--- src/rtl/auto_seq_pkg.sv ---
// Shared definitions for the auto-play sequencer: FSM state encoding, note
// length codes, score word field positions and the tempo clamp.
// Score word layout: {end_flag, len[1:0], note[NOTE_W-1:0]}.
package auto_seq_pkg;

  typedef enum logic [2:0] {
    ST_IDLE   = 3'd0,
    ST_FETCH  = 3'd1,
    ST_SOUND  = 3'd2,
    ST_GAP    = 3'd3,
    ST_PAUSED = 3'd4,
    ST_DONE   = 3'd5
  } state_t;

  // Note length codes
  localparam logic [1:0] LEN_BEAT    = 2'b00;
  localparam logic [1:0] LEN_HALF    = 2'b01;
  localparam logic [1:0] LEN_QUARTER = 2'b10;
  localparam logic [1:0] LEN_DOUBLE  = 2'b11;

  localparam int unsigned LEN_W = 2;

  // Fastest supported tempo; code 11 falls back to this
  localparam logic [1:0] TEMPO_MAX = 2'b10;

  // Score word field positions, expressed against the note width
  function automatic int unsigned word_w(input int unsigned note_w);
    return note_w + LEN_W + 1;
  endfunction

  function automatic int unsigned len_lsb(input int unsigned note_w);
    return note_w;
  endfunction

  function automatic int unsigned end_bit(input int unsigned note_w);
    return note_w + LEN_W;
  endfunction

  function automatic logic [1:0] tempo_clamp(input logic [1:0] t);
    return (t > TEMPO_MAX) ? TEMPO_MAX : t;
  endfunction

  // Note duration in cycles from the beat length and the len code
  function automatic logic [31:0] note_cycles(input logic [31:0] beat,
                                              input logic [1:0]  len);
    logic [31:0] r;
    case (len)
      LEN_HALF:    r = beat >> 1;
      LEN_QUARTER: r = beat >> 2;
      LEN_DOUBLE:  r = beat << 1;
      default:     r = beat;
    endcase
    return r;
  endfunction

endpackage

--- src/rtl/auto_sequencer_song_rom.sv ---
// song_rom: fixed score storage with a registered (synchronous) read.
// Ports:
//   clk  - clock
//   song - song select
//   addr - score address within the song
//   word - score word {end_flag, len, note}, valid one cycle after addr/song
module song_rom
  import auto_seq_pkg::*;
#(
  parameter int unsigned NOTE_W = 5,
  parameter int unsigned SONG_W = 2,
  parameter int unsigned ADDR_W = 6
) (
  input  logic                    clk,
  input  logic [SONG_W-1:0]       song,
  input  logic [ADDR_W-1:0]       addr,
  output logic [NOTE_W+LEN_W:0]   word
);

  localparam int unsigned WORD_W = word_w(NOTE_W);

  logic [WORD_W-1:0] rom_word;

  function automatic logic [WORD_W-1:0] mk(input logic e, input logic [1:0] len,
                                           input int unsigned n);
    return {e, len, NOTE_W'(n)};
  endfunction

  // Score table; unlisted locations read as end words
  always_comb begin
    rom_word = mk(1'b1, LEN_BEAT, 0);
    case (32'(song))
      32'd0: begin
        case (32'(addr))
          32'd0:   rom_word = mk(1'b0, LEN_BEAT, 8);
          32'd1:   rom_word = mk(1'b0, LEN_HALF, 12);
          default: ;
        endcase
      end
      32'd1: begin
        case (32'(addr))
          32'd0:   rom_word = mk(1'b0, LEN_QUARTER, 5);
          32'd1:   rom_word = mk(1'b0, LEN_HALF, 9);
          default: ;
        endcase
      end
      // song 2 is intentionally empty
      32'd3: begin
        case (32'(addr))
          32'd0:   rom_word = mk(1'b0, LEN_DOUBLE, 3);
          32'd1:   rom_word = mk(1'b0, LEN_QUARTER, 0);
          32'd2:   rom_word = mk(1'b0, LEN_QUARTER, 17);
          default: ;
        endcase
      end
      default: ;
    endcase
  end

  always_ff @(posedge clk) begin
    word <= rom_word;
  end

endmodule

--- src/rtl/auto_sequencer.sv ---
// auto_sequencer: plays a stored score on a buzzer, one note per score word,
// with tempo scaling, pause, looping and song selection.
// Optional macro AUTO_SEQ_LED_EN: drive a one-hot key LED for the sounding note.
// Ports:
//   clk, rst          - clock, asynchronous active-high reset
//   enable            - auto-play mode active
//   song_sel          - song select
//   pause             - freeze playback while high
//   loop              - restart the song after its end marker
//   tempo             - beat length divided by 2^tempo (11 behaves as 10)
//   note, note_on     - buzzer note code and sounding flag
//   busy, done        - playing status, end-of-song pulse
//   led               - key indicator LEDs
module auto_sequencer
  import auto_seq_pkg::*;
#(
  parameter int unsigned CLK_FREQ = 100000000,
  parameter int unsigned NOTE_W   = 5,
  parameter int unsigned SONG_W   = 2,
  parameter int unsigned ADDR_W   = 6,
  parameter int unsigned GAP_DEN  = 10
) (
  input  logic              clk,
  input  logic              rst,
  input  logic              enable,
  input  logic [SONG_W-1:0] song_sel,
  input  logic              pause,
  input  logic              loop,
  input  logic [1:0]        tempo,
  output logic [NOTE_W-1:0] note,
  output logic              note_on,
  output logic              busy,
  output logic              done,
  output logic [7:0]        led
);

  localparam int unsigned WORD_W  = word_w(NOTE_W);
  localparam int unsigned LEN_LSB = len_lsb(NOTE_W);
  localparam int unsigned END_BIT = end_bit(NOTE_W);
  localparam int unsigned CNT_W   = $clog2(2 * CLK_FREQ + 1);

  state_t              state_q, state_d, saved_q, saved_d;
  logic [SONG_W-1:0]   song_q, song_d;
  logic [ADDR_W-1:0]   addr_q, addr_d;
  logic [CNT_W-1:0]    cnt_q, cnt_d;
  logic [CNT_W-1:0]    snd_len_q, snd_len_d;
  logic [CNT_W-1:0]    gap_len_q, gap_len_d;
  logic [NOTE_W-1:0]   cur_note_q, cur_note_d;

  logic [WORD_W-1:0]   rom_word;
  logic                w_end;
  logic [1:0]          w_len;
  logic [NOTE_W-1:0]   w_note;
  logic [31:0]         beat_cyc, dur_cyc, gap_cyc, snd_cyc;
  logic                song_chg, run_state;

  logic [NOTE_W-1:0]   note_nx;
  logic                note_on_nx, busy_nx, done_nx;

  // ROM is addressed with next-cycle values so the word is ready in FETCH
  song_rom #(
    .NOTE_W (NOTE_W),
    .SONG_W (SONG_W),
    .ADDR_W (ADDR_W)
  ) u_rom (
    .clk  (clk),
    .song (song_d),
    .addr (addr_d),
    .word (rom_word)
  );

  assign w_end  = rom_word[END_BIT];
  assign w_len  = rom_word[LEN_LSB +: LEN_W];
  assign w_note = rom_word[NOTE_W-1:0];

  // Note timing, sampled only in FETCH so tempo changes wait for the next note
  assign beat_cyc = 32'(CLK_FREQ) >> tempo_clamp(tempo);
  assign dur_cyc  = note_cycles(beat_cyc, w_len);
  assign gap_cyc  = dur_cyc / 32'(GAP_DEN);
  assign snd_cyc  = (dur_cyc == gap_cyc) ? 32'd1 : dur_cyc - gap_cyc;

  assign song_chg  = (song_sel != song_q);
  assign run_state = (state_q == ST_FETCH) || (state_q == ST_SOUND) ||
                     (state_q == ST_GAP)   || (state_q == ST_PAUSED);

  // State register
  always_ff @(posedge clk or posedge rst) begin
    if (rst) begin
      state_q    <= ST_IDLE;
      saved_q    <= ST_IDLE;
      song_q     <= '0;
      addr_q     <= '0;
      cnt_q      <= '0;
      snd_len_q  <= '0;
      gap_len_q  <= '0;
      cur_note_q <= '0;
      note       <= '0;
      note_on    <= 1'b0;
      busy       <= 1'b0;
      done       <= 1'b0;
    end else begin
      state_q    <= state_d;
      saved_q    <= saved_d;
      song_q     <= song_d;
      addr_q     <= addr_d;
      cnt_q      <= cnt_d;
      snd_len_q  <= snd_len_d;
      gap_len_q  <= gap_len_d;
      cur_note_q <= cur_note_d;
      note       <= note_nx;
      note_on    <= note_on_nx;
      busy       <= busy_nx;
      done       <= done_nx;
    end
  end

  // Next-state logic
  always_comb begin
    state_d    = state_q;
    saved_d    = saved_q;
    song_d     = song_q;
    addr_d     = addr_q;
    cnt_d      = cnt_q;
    snd_len_d  = snd_len_q;
    gap_len_d  = gap_len_q;
    cur_note_d = cur_note_q;

    case (state_q)
      ST_IDLE: begin
        if (enable) begin
          song_d  = song_sel;
          addr_d  = '0;
          cnt_d   = '0;
          state_d = ST_FETCH;
        end
      end
      ST_FETCH: begin
        if (pause) begin
          saved_d = ST_FETCH;
          state_d = ST_PAUSED;
        end else if (w_end) begin
          // empty song never loops
          if (addr_q == '0 || !loop) begin
            state_d = ST_DONE;
          end else begin
            addr_d  = '0;
            state_d = ST_FETCH;
          end
        end else begin
          cur_note_d = w_note;
          snd_len_d  = CNT_W'(snd_cyc);
          gap_len_d  = CNT_W'(gap_cyc);
          cnt_d      = '0;
          state_d    = ST_SOUND;
        end
      end
      ST_SOUND: begin
        if (cnt_q == snd_len_q - CNT_W'(1)) begin
          cnt_d = '0;
          if (gap_len_q == '0) begin
            addr_d  = addr_q + ADDR_W'(1);
            state_d = ST_FETCH;
          end else begin
            state_d = ST_GAP;
          end
        end else begin
          cnt_d = cnt_q + CNT_W'(1);
        end
      end
      ST_GAP: begin
        if (cnt_q == gap_len_q - CNT_W'(1)) begin
          cnt_d   = '0;
          addr_d  = addr_q + ADDR_W'(1);
          state_d = ST_FETCH;
        end else begin
          cnt_d = cnt_q + CNT_W'(1);
        end
      end
      ST_PAUSED: begin
        if (!pause) state_d = saved_q;
      end
      ST_DONE: begin
        if (song_chg) begin
          song_d  = song_sel;
          addr_d  = '0;
          cnt_d   = '0;
          state_d = ST_FETCH;
        end
      end
      default: state_d = ST_IDLE;
    endcase

    // The cycle in which pause is seen still counts toward the note
    if ((state_q == ST_SOUND || state_q == ST_GAP) && pause) begin
      saved_d = state_d;
      state_d = ST_PAUSED;
    end

    // New song while playing restarts from the top of that song
    if (run_state && song_chg) begin
      song_d = song_sel;
      addr_d = '0;
      cnt_d  = '0;
      if (pause) begin
        saved_d = ST_FETCH;
        state_d = ST_PAUSED;
      end else begin
        state_d = ST_FETCH;
      end
    end

    if (!enable) state_d = ST_IDLE;
  end

  // Output decode from the next state, registered alongside it
  always_comb begin
    note_nx    = '0;
    note_on_nx = 1'b0;
    busy_nx    = 1'b0;
    done_nx    = 1'b0;
    if (state_d == ST_SOUND) begin
      note_nx    = cur_note_d;
      note_on_nx = (cur_note_d != '0);
    end
    busy_nx = (state_d != ST_IDLE) && (state_d != ST_DONE);
    done_nx = (state_d == ST_DONE) && (state_q != ST_DONE);
  end

`ifdef AUTO_SEQ_LED_EN
  logic [2:0] led_idx;
  logic [7:0] led_nx;

  // Key LED: one-hot of (note-1) mod 8 while a real note sounds
  always_comb begin
    led_idx = 3'(cur_note_d - NOTE_W'(1));
    led_nx  = 8'd0;
    if (state_d == ST_SOUND && cur_note_d != '0) led_nx = 8'd1 << led_idx;
  end

  always_ff @(posedge clk or posedge rst) begin
    if (rst) led <= 8'd0;
    else     led <= led_nx;
  end
`else
  assign led = 8'd0;
`endif

endmodule

--- config.mk ---
export PLATFORM = ihp-sg13g2
export DESIGN_NAME = auto_sequencer
export DESIGN_NICKNAME = d
export VERILOG_FILES = /design/src/rtl/auto_seq_pkg.sv /design/src/rtl/auto_sequencer_song_rom.sv /design/src/rtl/auto_sequencer.sv
export SDC_FILE = /design/constraint.sdc
export NUM_CORES = 1
export LEC_CHECK = 0
export BUFFER_PORTS_ARGS = -buffer_cell sg13g2_buf_2
export CAP_MARGIN = 20
export CORE_MARGIN = 25
export CORE_UTILIZATION = 36
export CTS_CLUSTER_DIAMETER = 40
export DETAILED_ROUTE_END_ITERATION = 10
export GPL_TIMING_DRIVEN = 1
export SKIP_LAST_GASP = 1
export SLEW_MARGIN = 20
export SYNTH_ARGS = -nofsm -noshare
export SYNTH_HDL_FRONTEND = slang
export SYNTH_SLANG_ARGS = --single-unit
export TNS_END_PERCENT = 20
--- constraint.sdc ---
create_clock -name clk -period 2.4 [get_ports clk]
set_input_delay 0.36 -clock clk [delete_from_list [all_inputs] [get_ports clk]]
set_output_delay 0.36 -clock clk [all_outputs]
set_load 0.1 [all_outputs]
Word-level counts from Yosys, hierarchy flattened
Index checks and enable logic that the tools add are counted.
{"block": "word_totals", "ff_bits": 119, "input_bits": 9, "out_inout_bits": 16, "word_cells": 120}
{"block": "op_classes", "n_addsub": 5, "n_div": 1, "magnitude_cmp": 1, "n_eq_ne": 24, "shift": 1, "muxes": 53, "bitwise_logic": 2, "n_reduce_logical": 20}
{"cell": "$mux W28", "n": 8}
{"cell": "$pmux W28 S5", "n": 1}
{"cell": "$pmux W32 S3", "n": 1}
{"cell": "$eq A28 B28 Y1", "n": 2}
{"cell": "$sub A28 B1 Y28 const B", "n": 2}
{"cell": "$mux W6", "n": 9}
{"cell": "$mux W3", "n": 17}
{"cell": "$pmux W8 S3", "n": 2}
{"cell": "$div A32 B4 Y32 const B", "n": 1}
{"cell": "$eq A32 B32 Y1", "n": 1}
{"cell": "$pmux W8 S2", "n": 2}
{"cell": "$shr A27 B2 Y32 const A", "n": 1}
{"cell": "$pmux W6 S5", "n": 1}
{"cell": "$add A28 B1 Y28 const B", "n": 1}
{"cell": "$logic_not A28 Y1", "n": 1}
{"cell": "$sub A28 B28 Y28", "n": 1}
{"cell": "$mux W5", "n": 4}
{"cell": "$pmux W3 S6", "n": 1}
{"cell": "$ne A3 B3 Y1 const B", "n": 5}
{"cell": "$logic_not A6 Y1", "n": 2}
{"cell": "$mux W2", "n": 5}
{"cell": "$eq A3 B2 Y1 const B", "n": 3}
{"cell": "$eq A3 B3 Y1 const B", "n": 3}
{"cell": "$add A6 B1 Y6 const B", "n": 1}
{"cell": "other kinds (21)", "n": 32}

Logic depth before layout (Yosys ltp)
Gate-level depths: netlist of the first run.
{"block": "logic_depth", "ltp_word": 11, "depth_mapped": 14, "mapped_depth_nobuf": 12}

Cells and area by module
Synthesis of the first run repeated with hierarchy kept, for this count alone.
{"block": "hier_totals", "cells_unflattened": 792, "area_unflattened_um2": 11691.6}
{"mod": "auto_sequencer", "instances": 1, "cells_per_inst": 760, "area_each_um2": 11076.5, "seq_area_each_um2": 4262.0}
{"mod": "song_rom", "instances": 1, "cells_per_inst": 32, "area_each_um2": 615.1, "seq_area_each_um2": 391.9}

Worst setup path before layout of the first run
No wires, ideal clock.
{"block": "synth_timing", "path_kind": "reg-to-reg", "startpoint": "reg snd_len_q[3]", "endpoint": "reg u_rom.word[5]", "setup_ps": 129, "t_arrival_ps": 1885, "required_time_ps": 2271, "path_slack_ps": 386, "stages_incl_launch_ff": 14, "n_path_buf": 2, "period_less_slack_ps": 2014, "cell_sequence": "dfrbpq_1 buf_8 or3_1 nor4_1 xnor2_1 a221oi_1 or4_1 nor4_2 a21oi_2 nor4_2 a21o_2 buf_8 nand4_1 o21ai_1"}
{"block": "synth_via", "elab_chain_cells": 8, "word_cells_on_any_way": 12, "cone_classes": "add/sub: 1; eq/ne: 3; mux: 7; reduce/logical: 1"}
{"item": "start, declared", "line_no": "auto_sequencer.sv:46", "source": "logic [CNT_W-1:0] snd_len_q, snd_len_d;"}
{"item": "start signal, assigned", "line_no": "auto_sequencer.sv:107", "source": "snd_len_q <= snd_len_d;"}
{"item": "$sub A28 B1 Y28 (*)", "line_no": "auto_sequencer.sv:158", "source": "if (cnt_q == snd_len_q - CNT_W'(1)) begin"}
{"item": "$eq A28 B28 Y1 (*)", "line_no": "auto_sequencer.sv:158"}
{"item": "$mux W6 (*)", "line_no": "auto_sequencer.sv:158"}
{"item": "$pmux W6 S5 (*)", "line_no": "auto_sequencer.sv:128", "source": "case (state_q)"}
{"item": "$mux W6 (*)", "line_no": "auto_sequencer.sv:200", "source": "if (run_state && song_chg) begin"}
{"item": "$eq A6 B2 Y1 (tied with other cells)", "line_no": "auto_sequencer_song_rom.sv:49", "source": "case (32'(addr))"}
{"item": "$pmux W8 S3 (tied with other cells)", "line_no": "auto_sequencer_song_rom.sv:49"}
{"item": "$pmux W8 S3 (*)", "line_no": "auto_sequencer_song_rom.sv:32", "source": "case (32'(song))"}
{"item": "end signal, assigned", "line_no": "auto_sequencer_song_rom.sv:61", "source": "word <= rom_word;"}
{"item": "end, declared", "line_no": "auto_sequencer_song_rom.sv:17", "source": "output logic [NOTE_W+LEN_W:0] word"}
Mark *: on every way between the ends. The rest lies on a longest branch, timed or not.
A chain may end at the register's enable or synchronous reset.

Worst setup path in the final report of the first run
{"block": "layout_timing", "startpoint": "reg snd_len_q[4]", "endpoint": "reg u_rom.word[5]"}
The elaborated chain is that of the path after synthesis.

==> results of run 1 <==
per-stage QoR:
step | total power [mW] | worst slack [ns] | area (um^2)
floorplan | 4.39 | 0.327 | 11200
global placement | 4.85 | 0.124 | 11300
detailed placement | 4.87 | 0.0218 | 11300
CTS | 6.36 | 0.0228 | 12000
global route | 6.71 | -0.0266 | 12100
finish | 6.37 | 0.127 | 12100
critical path, cell delays in order, from the launching register on:
cell      delay, ns
dfrbpq_1       0.25
nor3_2         0.18
buf_1          0.18
nand3_1        0.11
mux2_1         0.18
nand3_1        0.08
or4_1          0.24
nor4_2         0.20
a21oi_2        0.14
buf_2          0.14
nor2_2         0.08
mux2_1         0.13
nand4_1        0.12
o21ai_1        0.10
power by group:
group | switching, mW | internal [mW]
clock network | 0.471 | 0.999
registers | 0.309 | 2.69
logic | 1.14 | 0.751
total | 1.92 | 4.44
final cells by class:
class                   instances  share of cell area
clock buffers                  17              0.0618
clock inverters                 1            0.000449
inverters                      38              0.0170
multi-input cells             551               0.473
flip-flops and latches         95               0.384
tie cells                      16             0.00957
repair buffers                 85              0.0544
final timing paths:
kind | endpoint | cells after the start | slack, ns
worst max-delay path | u_rom.word[5] | 13 | 0.13
worst min-delay path | state_q[1] | 3 | 0.28
worst max register to register | u_rom.word[5] | 13 | 0.13
worst min register to register | saved_q[2] | 1 | 0.28
max in group asynchronous | gap_len_q[19] | 5 | 1.37
min in group asynchronous | note_on | 2 | 0.40
per-layer routing:
metal / vias to the layer above / part of all wire / wire (um)
Metal1: 2729 / - / -
Metal2: 2371 / 0.52 / 11000
Metal3: 103 / 0.46 / 9690
Metal4: 0 / 0.023 / 486
Metal5: - / 0 / 0
repair_timing:
action / 4_1_cts / 5_1_grt
setup buffers: 0 / 6
hold buffers: 0 / 0
gates resized for setup: 0 / 8
setup endpoints to repair: 0 / 38
synth_stat cells, types with 3 or more instances:
master / count / area, um^2
a21o_1: 18 / 229
a21oi_1: 48 / 435
a221oi_1: 9 / 131
a22oi_1: 11 / 119
and2_1: 15 / 136
and3_1: 5 / 63.5
and4_1: 3 / 43.5
buf_1: 54 / 392
buf_2: 5 / 45.4
buf_8: 3 / 70.8
dfrbpq_1: 95 / 4650
inv_1: 38 / 207
mux2_1: 20 / 363
nand2_1: 52 / 377
nand2b_1: 14 / 127
nand3_1: 31 / 281
nand3b_1: 5 / 63.5
nand4_1: 19 / 207
nor2_1: 67 / 486
nor2b_1: 28 / 254
nor3_1: 46 / 417
nor3_2: 5 / 81.6
nor4_1: 17 / 185
nor4_2: 3 / 65.3
o21ai_1: 50 / 454
or2_1: 8 / 72.6
or3_1: 5 / 63.5
or4_1: 3 / 43.5
xnor2_1: 32 / 464
xor2_1: 31 / 450
cells by family after synthesis:
logic type | Yosys count | synth area share
buffers and inverters | 101 | 0.0658
AO/OA/AOI/OAI | 139 | 0.127
XOR/XNOR | 63 | 0.0825
flip-flops | 95 | 0.420
multiplexers | 20 | 0.0327
other | 2 | 0.00131
AND/OR/NAND/NOR | 329 | 0.271
state kept, by name, summed over array words and instances (netlist names):
signal      count
addr_q          6
busy            1
cnt_q          28
cur_note_q      5
done            1
gap_len_q      13
note            5
note_on         1
saved_q         3
snd_len_q      19
song_q          2
state_q         3
u_rom.word      8
==> flow_summary.yaml, run 1 <==
global_routing:
  antenna_found_initial: 0
  grtUsagemetal3: 0.0922
  grt_use_total: 0.0565
  grt_pass1_vias: 5285
  grt-busiest-layer: "Metal2"
  grt_pass1_wl_um: 33800
  overflow: 0
  grtUsagemetal2: 0.138
  grt_start_max_net_pins: 17
  grt_use_metal4: 0.000858
floorplanning:
  initial_core_util: 0.365
  taps: 0
  io_pins: 25
  dieArea_um2: 50800
  die_h_um: 225
  rows: 46
  die_x_um: 225
  core_area_um2: 30400
synth:
  ys_types: 37
  synth-seq-cells: 95
  synth.cell_area_um2: 11100
  netlist_instances: 749
  synth_warnings: 1
  avgSynthCellArea_um2: 14.8
  yosys_most_used_dff: "dfrbpq_1"
  ys_seq_area_frac: 0.420
detailed_routing:
  ant_nets: 0
  via_count: 5203
  vias_per_cell: 6.48
  post_drt_wl_per_cell_um: 26.4
  drt_iter0_markers: 253
  drt-pass1-iter-count: 4
  route.detailed.drc: 0
  routed_wl_um: 21200
place:
  numPortBuffers: 16
  gp_congestion: 0.460
  dp_cells: 779
  post-dp-hpwl_um: 16800
timing:
  fin_crit_ns: 2.27
  worst_slew_pin_slew_ns: 0.373
  setup_viol: 0
  fmax_ghz: 0.440
  finalMaxSlewViolations: 0
  drv_fanout: 1
  final_hold_viol_count: 0
  whs_ns: 0.275
  fin_skew_ns: 0.00997
  rsz0062_at_grt: "true"
  finalSetupTns_ns: 0
  relSlewSlack: 0.851
  fin_crit_sh: 0.947
final_layout:
  nets: 813
  seq_area_um2: 4650
  n_antenna_cell: 0
  final_cells: 803
  fin_util: 0.399
  drive_gt1_frac: 0.0747
  layout_common_cells: "95 x dfrbpq_1, 67 x nor2_1, 61 x buf_1"
  layout_commonest_cell: "dfrbpq_1"
  area_growth_pct: 9.43
  fillers: 1934
  multi_input_area_um2: 5740
clock_network:
  clock_path_buffers: 2
  clock_latency_ns: 0.30
  cts_tree: "done"
  numCtsBuffers: 17
  h-tree-depth: 4
  root_buffer: "buf_8"
  cts_num_sinks: 95
  clk_transition_reported_paths_ns: 0.03
outcome:
  status: "finished with violations"
  violations: "max-fanout violations"
run:
  cap_viol_max_count: 0
worst_setup_path:
  worst_ep_arrival_time_ns: 2.45
  setup.worst_path.start: "snd_len_q[4]"
  path_class: "register to register"
  startpoint_type: "register"
  worstSetupEndpointType: "register"
  crit_required_ns: 2.57
  cp_max_fo: 8
  r2r-start: "snd_len_q[4]"
hold_path:
  hold_class: "primary input to register"
  worstHoldStart: "enable"
pwr:
  leakage_nw: 1190
  power.density_nw_per_um2: 525
  ir_drop_mv: 11.8
Note: power is estimated with default switching activity, not from simulation.
==> run 2, diff against run 1 <==
--- a/config.mk
+++ b/config.mk
@@ -12,6 +12,7 @@
 export CTS_CLUSTER_DIAMETER = 40
 export DETAILED_ROUTE_END_ITERATION = 10
 export GPL_TIMING_DRIVEN = 1
+export REMOVE_ABC_BUFFERS = 1
 export SKIP_LAST_GASP = 1
 export SLEW_MARGIN = 20
 export SYNTH_ARGS = -nofsm -noshare
==> run 2 against run 1 <==
Against the previous run: the run still ends with max-fanout violations unresolved; fmax is 1.7% lower; combinational power hardly changed; die area stayed put; critical endpoint is now u_rom.word[6]; highest routed layer unchanged; routed wire length is 1.0% lower; via count is 1.6% higher; register-to-register slack worse by 0.04 ns; final area is 1.0% higher; sequential cell count stayed put.
==> flow_summary.yaml, run 2 (synthesis results as in run 1) <==
outcome:
  status: "finished with violations"
  violations: "max-fanout violations"
worst_setup_path:
  crit_buf_inv: 5
  worstSetupEndpointType: "register"
  startpoint_type: "register"
  max_stage_delay_ns: 0.23
  crit_top_cell: "buf_1"
  worst_ep_arrival_time_ns: 2.45
  reg2reg_depth: 16
  reg2reg_slack_ns: 0.09
  r2r_end: "u_rom.word[6]"
  crit_chain: "nor4_2, nand4_1, buf_2, buf_4, buf_1, or3_1, nand3_1, or4_1, nor4_2, a21oi_2, buf_1, buf_1, nor3_1, a221oi_1, nand2_1, a221oi_1"
  crit_required_ns: 2.54
  crit_family: "simple AND/OR/NAND/NOR gates"
  path_class: "register to register"
  r2r-start: "snd_len_q[10]"
  slowest_stage: "dfrbpq_1"
  cp_max_fo: 7
floorplanning:
  die_h_um: 225
  rows: 46
  taps: 0
  die_x_um: 225
  core_area_um2: 30400
  dieArea_um2: 50800
  io_pins: 25
  initial_core_util: 0.365
hold_path:
  worstHoldStart: "saved_q[2]"
  holdPathStages: 1
  hold_class: "register to register"
  hold_path_end: "saved_q[2]"
timing:
  finalMaxSlewViolations: 0
  fin_crit_ns: 2.31
  finalSetupTns_ns: 0
  fmax_ghz: 0.432
  final_hold_viol_count: 0
  setup_viol: 0
  fin_skew_ns: 0.0188
  whs_ns: 0.273
  relSlewSlack: 0.857
  fin_crit_sh: 0.964
  setup_slack_ns: 0.0871
  drv_fanout: 1
  worst_slew_pin_slew_ns: 0.360
clock_network:
  clock_path_buffers: 2
  clk_transition_reported_paths_ns: 0.03
  root_buffer: "buf_8"
  cts_num_sinks: 95
  clock_latency_ns: 0.30
  h-tree-depth: 4
  cts_tree: "done"
  numCtsBuffers: 17
final_layout:
  reg.largest.list: "cnt_q x28, snd_len_q x19, gap_len_q x13"
  layout_common_cells: "93 x dfrbpq_1, 72 x buf_1, 67 x nor2_1"
  regMostFlops: "cnt_q"
  finalInstanceArea_um2: 12300
  multi_input_area_um2: 5730
  nets: 827
  layout_commonest_cell: "dfrbpq_1"
  final_cells: 817
  drive_gt1_frac: 0.0796
  fin_util: 0.404
  n_antenna_cell: 0
  largest_reg_flops: 28
  fillers: 1895
  seq_area_um2: 4660
  area_growth_pct: 10.6
detailed_routing:
  via_count: 5285
  drt_iter0_markers: 357
  route.detailed.drc: 0
  wl_metal4_um: 1010
  post_drt_wl_per_cell_um: 25.7
  vias_per_cell: 6.47
  routed_wl_um: 21000
  drt-pass1-iter-count: 5
  wl_metal2_um: 10700
  ant_nets: 0
  wl_metal3_um: 9260
global_routing:
  grt_pass1_wl_um: 33300
  grt_use_total: 0.0558
  overflow: 0
  grt_start_max_net_pins: 17
  antenna_found_initial: 0
  grt_pass1_vias: 5153
place:
  dp_cells: 785
  gp_congestion: 0.466
  place_ws_ns: 0.00463
  placed_area_um2: 11300
  post-dp-hpwl_um: 16600
  numPortBuffers: 16
pwr:
  totalPowerFinal_mw: 6.36
  power.density_nw_per_um2: 519
  ir_drop_mv: 5.01
  leakage_nw: 1190
run:
  cap_viol_max_count: 0
run 2: cell types whose count changed in the layout (fill, tap and decap cells not counted):
cell	previous run	this run
inv_2	0	1
inv_1	39	38
dfrbpq_2	0	2
buf_1	61	72
nor3_1	45	46
nor3_2	6	5
buf_4	0	4
dfrbpq_1	95	93
buf_2	24	23
run 2: where the power goes:
| part | internal [mW] | switching, mW |
|---|---|---|
| logic | 0.768 | 1.15 |
| registers | 2.69 | 0.274 |
| clock network | 0.998 | 0.475 |
run 2: per-layer routing:
metal	part of all wire	vias up	track usage
Metal1	-	2762	-
Metal2	0.51	2376	0.140
Metal3	0.44	147	0.0883
Metal4	0.048	0	0
Metal5	0	-	0
run 2: final cells by class:
type,instances,area share
multi-input combinational,551,0.468
clock buffer,17,0.0611
clock inverter,1,0.000444
timing repair buffer,99,0.0644
tie,16,0.00947
inverter,38,0.0170
sequential,95,0.380
run 2: worst reg2reg max path, stage delays in order, from the launching register on:
cell	delay (ns)
dfrbpq_1	0.23
nor4_2	0.18
nand4_1	0.13
buf_2	0.12
buf_4	0.08
buf_1	0.06
or3_1	0.19
nand3_1	0.06
or4_1	0.13
nor4_2	0.08
a21oi_2	0.17
buf_1	0.11
buf_1	0.09
nor3_1	0.04
a221oi_1	0.14
nand2_1	0.13
a221oi_1	0.20
run 2: how the worst max path moves through the flow:
stage / depth (start not counted) / to / slack, ns / from
6_report: 16 / u_rom.word[6] / 0.09 / snd_len_q[10]
5_1_grt: 15 / u_rom.word[6] / -0.05 / gap_len_q[7]
4_1_cts: 11 / u_rom.word[6] / 0.01 / gap_len_q[6]
3_5_place_dp: 12 / note[1] / 0.005 / gap_len_q[6]
3_3_place_gp: 12 / note_on / -0.01 / song_sel[1]
2_1_floorplan: 10 / cnt_q[9] / 0.13 / snd_len_q[4]
run 2: repair_timing:
item / in CTS / in global routing
hold buffers: 0 / 0
setup buffers: 1 / 13
pin swaps: 0 / 15
endpoints found under the setup margin: 1 / 28
hold endpoints to repair: 0 / 0
resized for setup: 0 / 12
==> run 3, diff against run 2 <==
--- a/config.mk
+++ b/config.mk
@@ -7,7 +7,7 @@
 export LEC_CHECK = 0
 export BUFFER_PORTS_ARGS = -buffer_cell sg13g2_buf_2
 export CAP_MARGIN = 20
-export CORE_MARGIN = 25
+export CORE_MARGIN = 17
 export CORE_UTILIZATION = 36
 export CTS_CLUSTER_DIAMETER = 40
 export DETAILED_ROUTE_END_ITERATION = 10
==> constraint.sdc (replaced) <==
create_clock -name clk -period 2.4 [get_ports clk]
set_input_delay 0.12 -clock clk [delete_from_list [all_inputs] [get_ports clk]]
set_output_delay 0.12 -clock clk [all_outputs]
set_load 0.1 [all_outputs]
==> run 3 against run 2 <==
Against the previous run: register-to-register slack improved by 0.10 ns; via count fell by 1.8%; critical path depth fell by 4; sequential share of layout area rose by 0.41 points; total power fell by 0.62%; critical endpoint is now u_rom.word[5]; count of clock-buffer cells in the layout did not move; routed wire length fell by 3.3%; the run still ends with max-fanout violations unresolved; die area fell by 14%; clock skew fell by 0.014 ns.
==> flow_summary.yaml, run 3 (synthesis results as in run 1) <==
timing:
  drv_fanout: 1
  rsz0062_at_grt: "true"
  fmax_ghz: 0.452
  fin_skew_ns: 0.00434
  finalMaxSlewViolations: 0
  relSlewSlack: 0.837
  final_hold_viol_count: 0
  fin_crit_sh: 0.922
  whs_ns: 0.0320
  finalSetupTns_ns: 0
  worst_slew_pin_slew_ns: 0.408
  setup_viol: 0
  fin_crit_ns: 2.21
worst_setup_path:
  max_stage_delay_ns: 0.24
  worst_ep_arrival_time_ns: 2.38
  worstSetupEndpointType: "register"
  crit_chain: "nor4_2, nand4_1, nor4_1, a221oi_1, or4_1, nor4_2, a21oi_2, buf_1, nor2_2, mux2_1, nand4_1, o21ai_1"
  crit_family: "simple AND/OR/NAND/NOR gates"
  cp_max_fo: 8
  crit_required_ns: 2.57
  slowest_stage: "nand4_1"
  crit_buf_inv: 1
  startpoint_type: "register"
  path_class: "register to register"
place:
  post-dp-hpwl_um: 16200
  dp_cells: 779
  placed_area_um2: 11300
  numPortBuffers: 16
  gp_congestion: 0.477
clock_network:
  cts_tree: "done"
  clk_transition_reported_paths_ns: 0.03
  h-tree-depth: 4
  root_buffer: "buf_8"
  cts-hold-fix-buffers: 0
  cts_num_sinks: 95
  clock_path_buffers: 2
  numCtsBuffers: 17
  clock_latency_ns: 0.30
pwr:
  leakage_nw: 1150
  totalPowerFinal_mw: 6.32
  power.density_nw_per_um2: 522
  ir_drop_mv: 11.7
final_layout:
  largest_reg_flops: 28
  n_antenna_cell: 0
  final_cells: 802
  layout_common_cells: "95 x dfrbpq_1, 67 x nor2_1, 64 x buf_1"
  layout_commonest_cell: "dfrbpq_1"
  drive_gt1_frac: 0.0698
  nets: 812
  reg.largest.list: "cnt_q x28, snd_len_q x19, gap_len_q x13"
  finalInstanceArea_um2: 12100
  area_growth_pct: 9.31
  regMostFlops: "cnt_q"
floorplanning:
  taps: 0
  rows: 45
  die_x_um: 209
  die_h_um: 209
  dieArea_um2: 43900
  io_pins: 25
  initial_core_util: 0.372
  core_area_um2: 29800
global_routing:
  grt-busiest-layer: "Metal2"
  grtUsagemetal3: 0.103
  overflow: 0
  grt_pass1_wl_um: 32900
  grt_start_max_net_pins: 17
  antenna_found_initial: 0
  grt_use_metal4: 0.00261
  grt_pass1_vias: 5239
  grt_use_total: 0.0639
  grtUsagemetal2: 0.156
detailed_routing:
  post_drt_wl_per_cell_um: 25.3
  drt_iter0_markers: 292
  ant_nets: 0
  route.detailed.drc: 0
  vias_per_cell: 6.47
  drt-pass1-iter-count: 4
  via_count: 5191
  routed_wl_um: 20300
outcome:
  violations: "max-fanout violations"
  status: "finished with violations"
hold_path:
  hold_class: "primary input to register"
run:
  cap_viol_max_count: 0
## run 3: changes by cell type in the layout (fill, tap and decap cells not counted), sizes merged
cell | before | now
buf | 116 | 101
## run 3: timing repair
item                       in CTS  in global routing
gates resized for setup         0                  7
setup endpoints to repair       0                 36
setup buffers                   0                  5
## run 3: area by class of cell
class | instances | area [um^2]
Clock buffer | 17 | 749
Clock inverter | 1 | 5.44
Fill cell | 1874 | 17700
Inverter | 38 | 207
Multi-Input combinational cell | 551 | 5740
Sequential cell | 95 | 4650
Tie cell | 16 | 116
Timing Repair Buffer | 84 | 651
## run 3: metal layers
layer / part of all wire / routed length, um
Metal4: 0.047 / 946
Metal5: 0 / 0
Metal2: 0.50 / 10200
Metal3: 0.45 / 9220
## run 3: worst min-delay path, delay by kind of cell
| family | cells | cell delay (ns) |
|---|---|---|
| simple gates | 2 | 0.09 |
| buf+inv | 1 | 0.08 |
## run 3: where the power goes
| part | internal [mW] | switching, mW |
|---|---|---|
| registers | 2.69 | 0.289 |
| logic | 0.755 | 1.13 |
| clock network | 0.999 | 0.456 |
## run 3: final timing paths
check	from	depth (start not counted)	to	slack, ns
hold / removal	enable	3	state_q[1]	0.03
hold reg to reg	saved_q[2]	1	saved_q[2]	0.27
min in group asynchronous	rst	2	gap_len_q[17]	0.16
setup / recovery	gap_len_q[6]	12	u_rom.word[5]	0.19
setup reg to reg	gap_len_q[6]	12	u_rom.word[5]	0.19
max in group asynchronous	rst	5	cur_note_q[0]	1.62
## run 3: stage by stage
step                       util  setup WS [ns]
after floorplan               -          0.127
after global placement    0.378         0.0441
after detailed placement  0.378         0.0432
after CTS                 0.404         0.0295
after global routing      0.407       -0.00821
final                     0.407          0.188
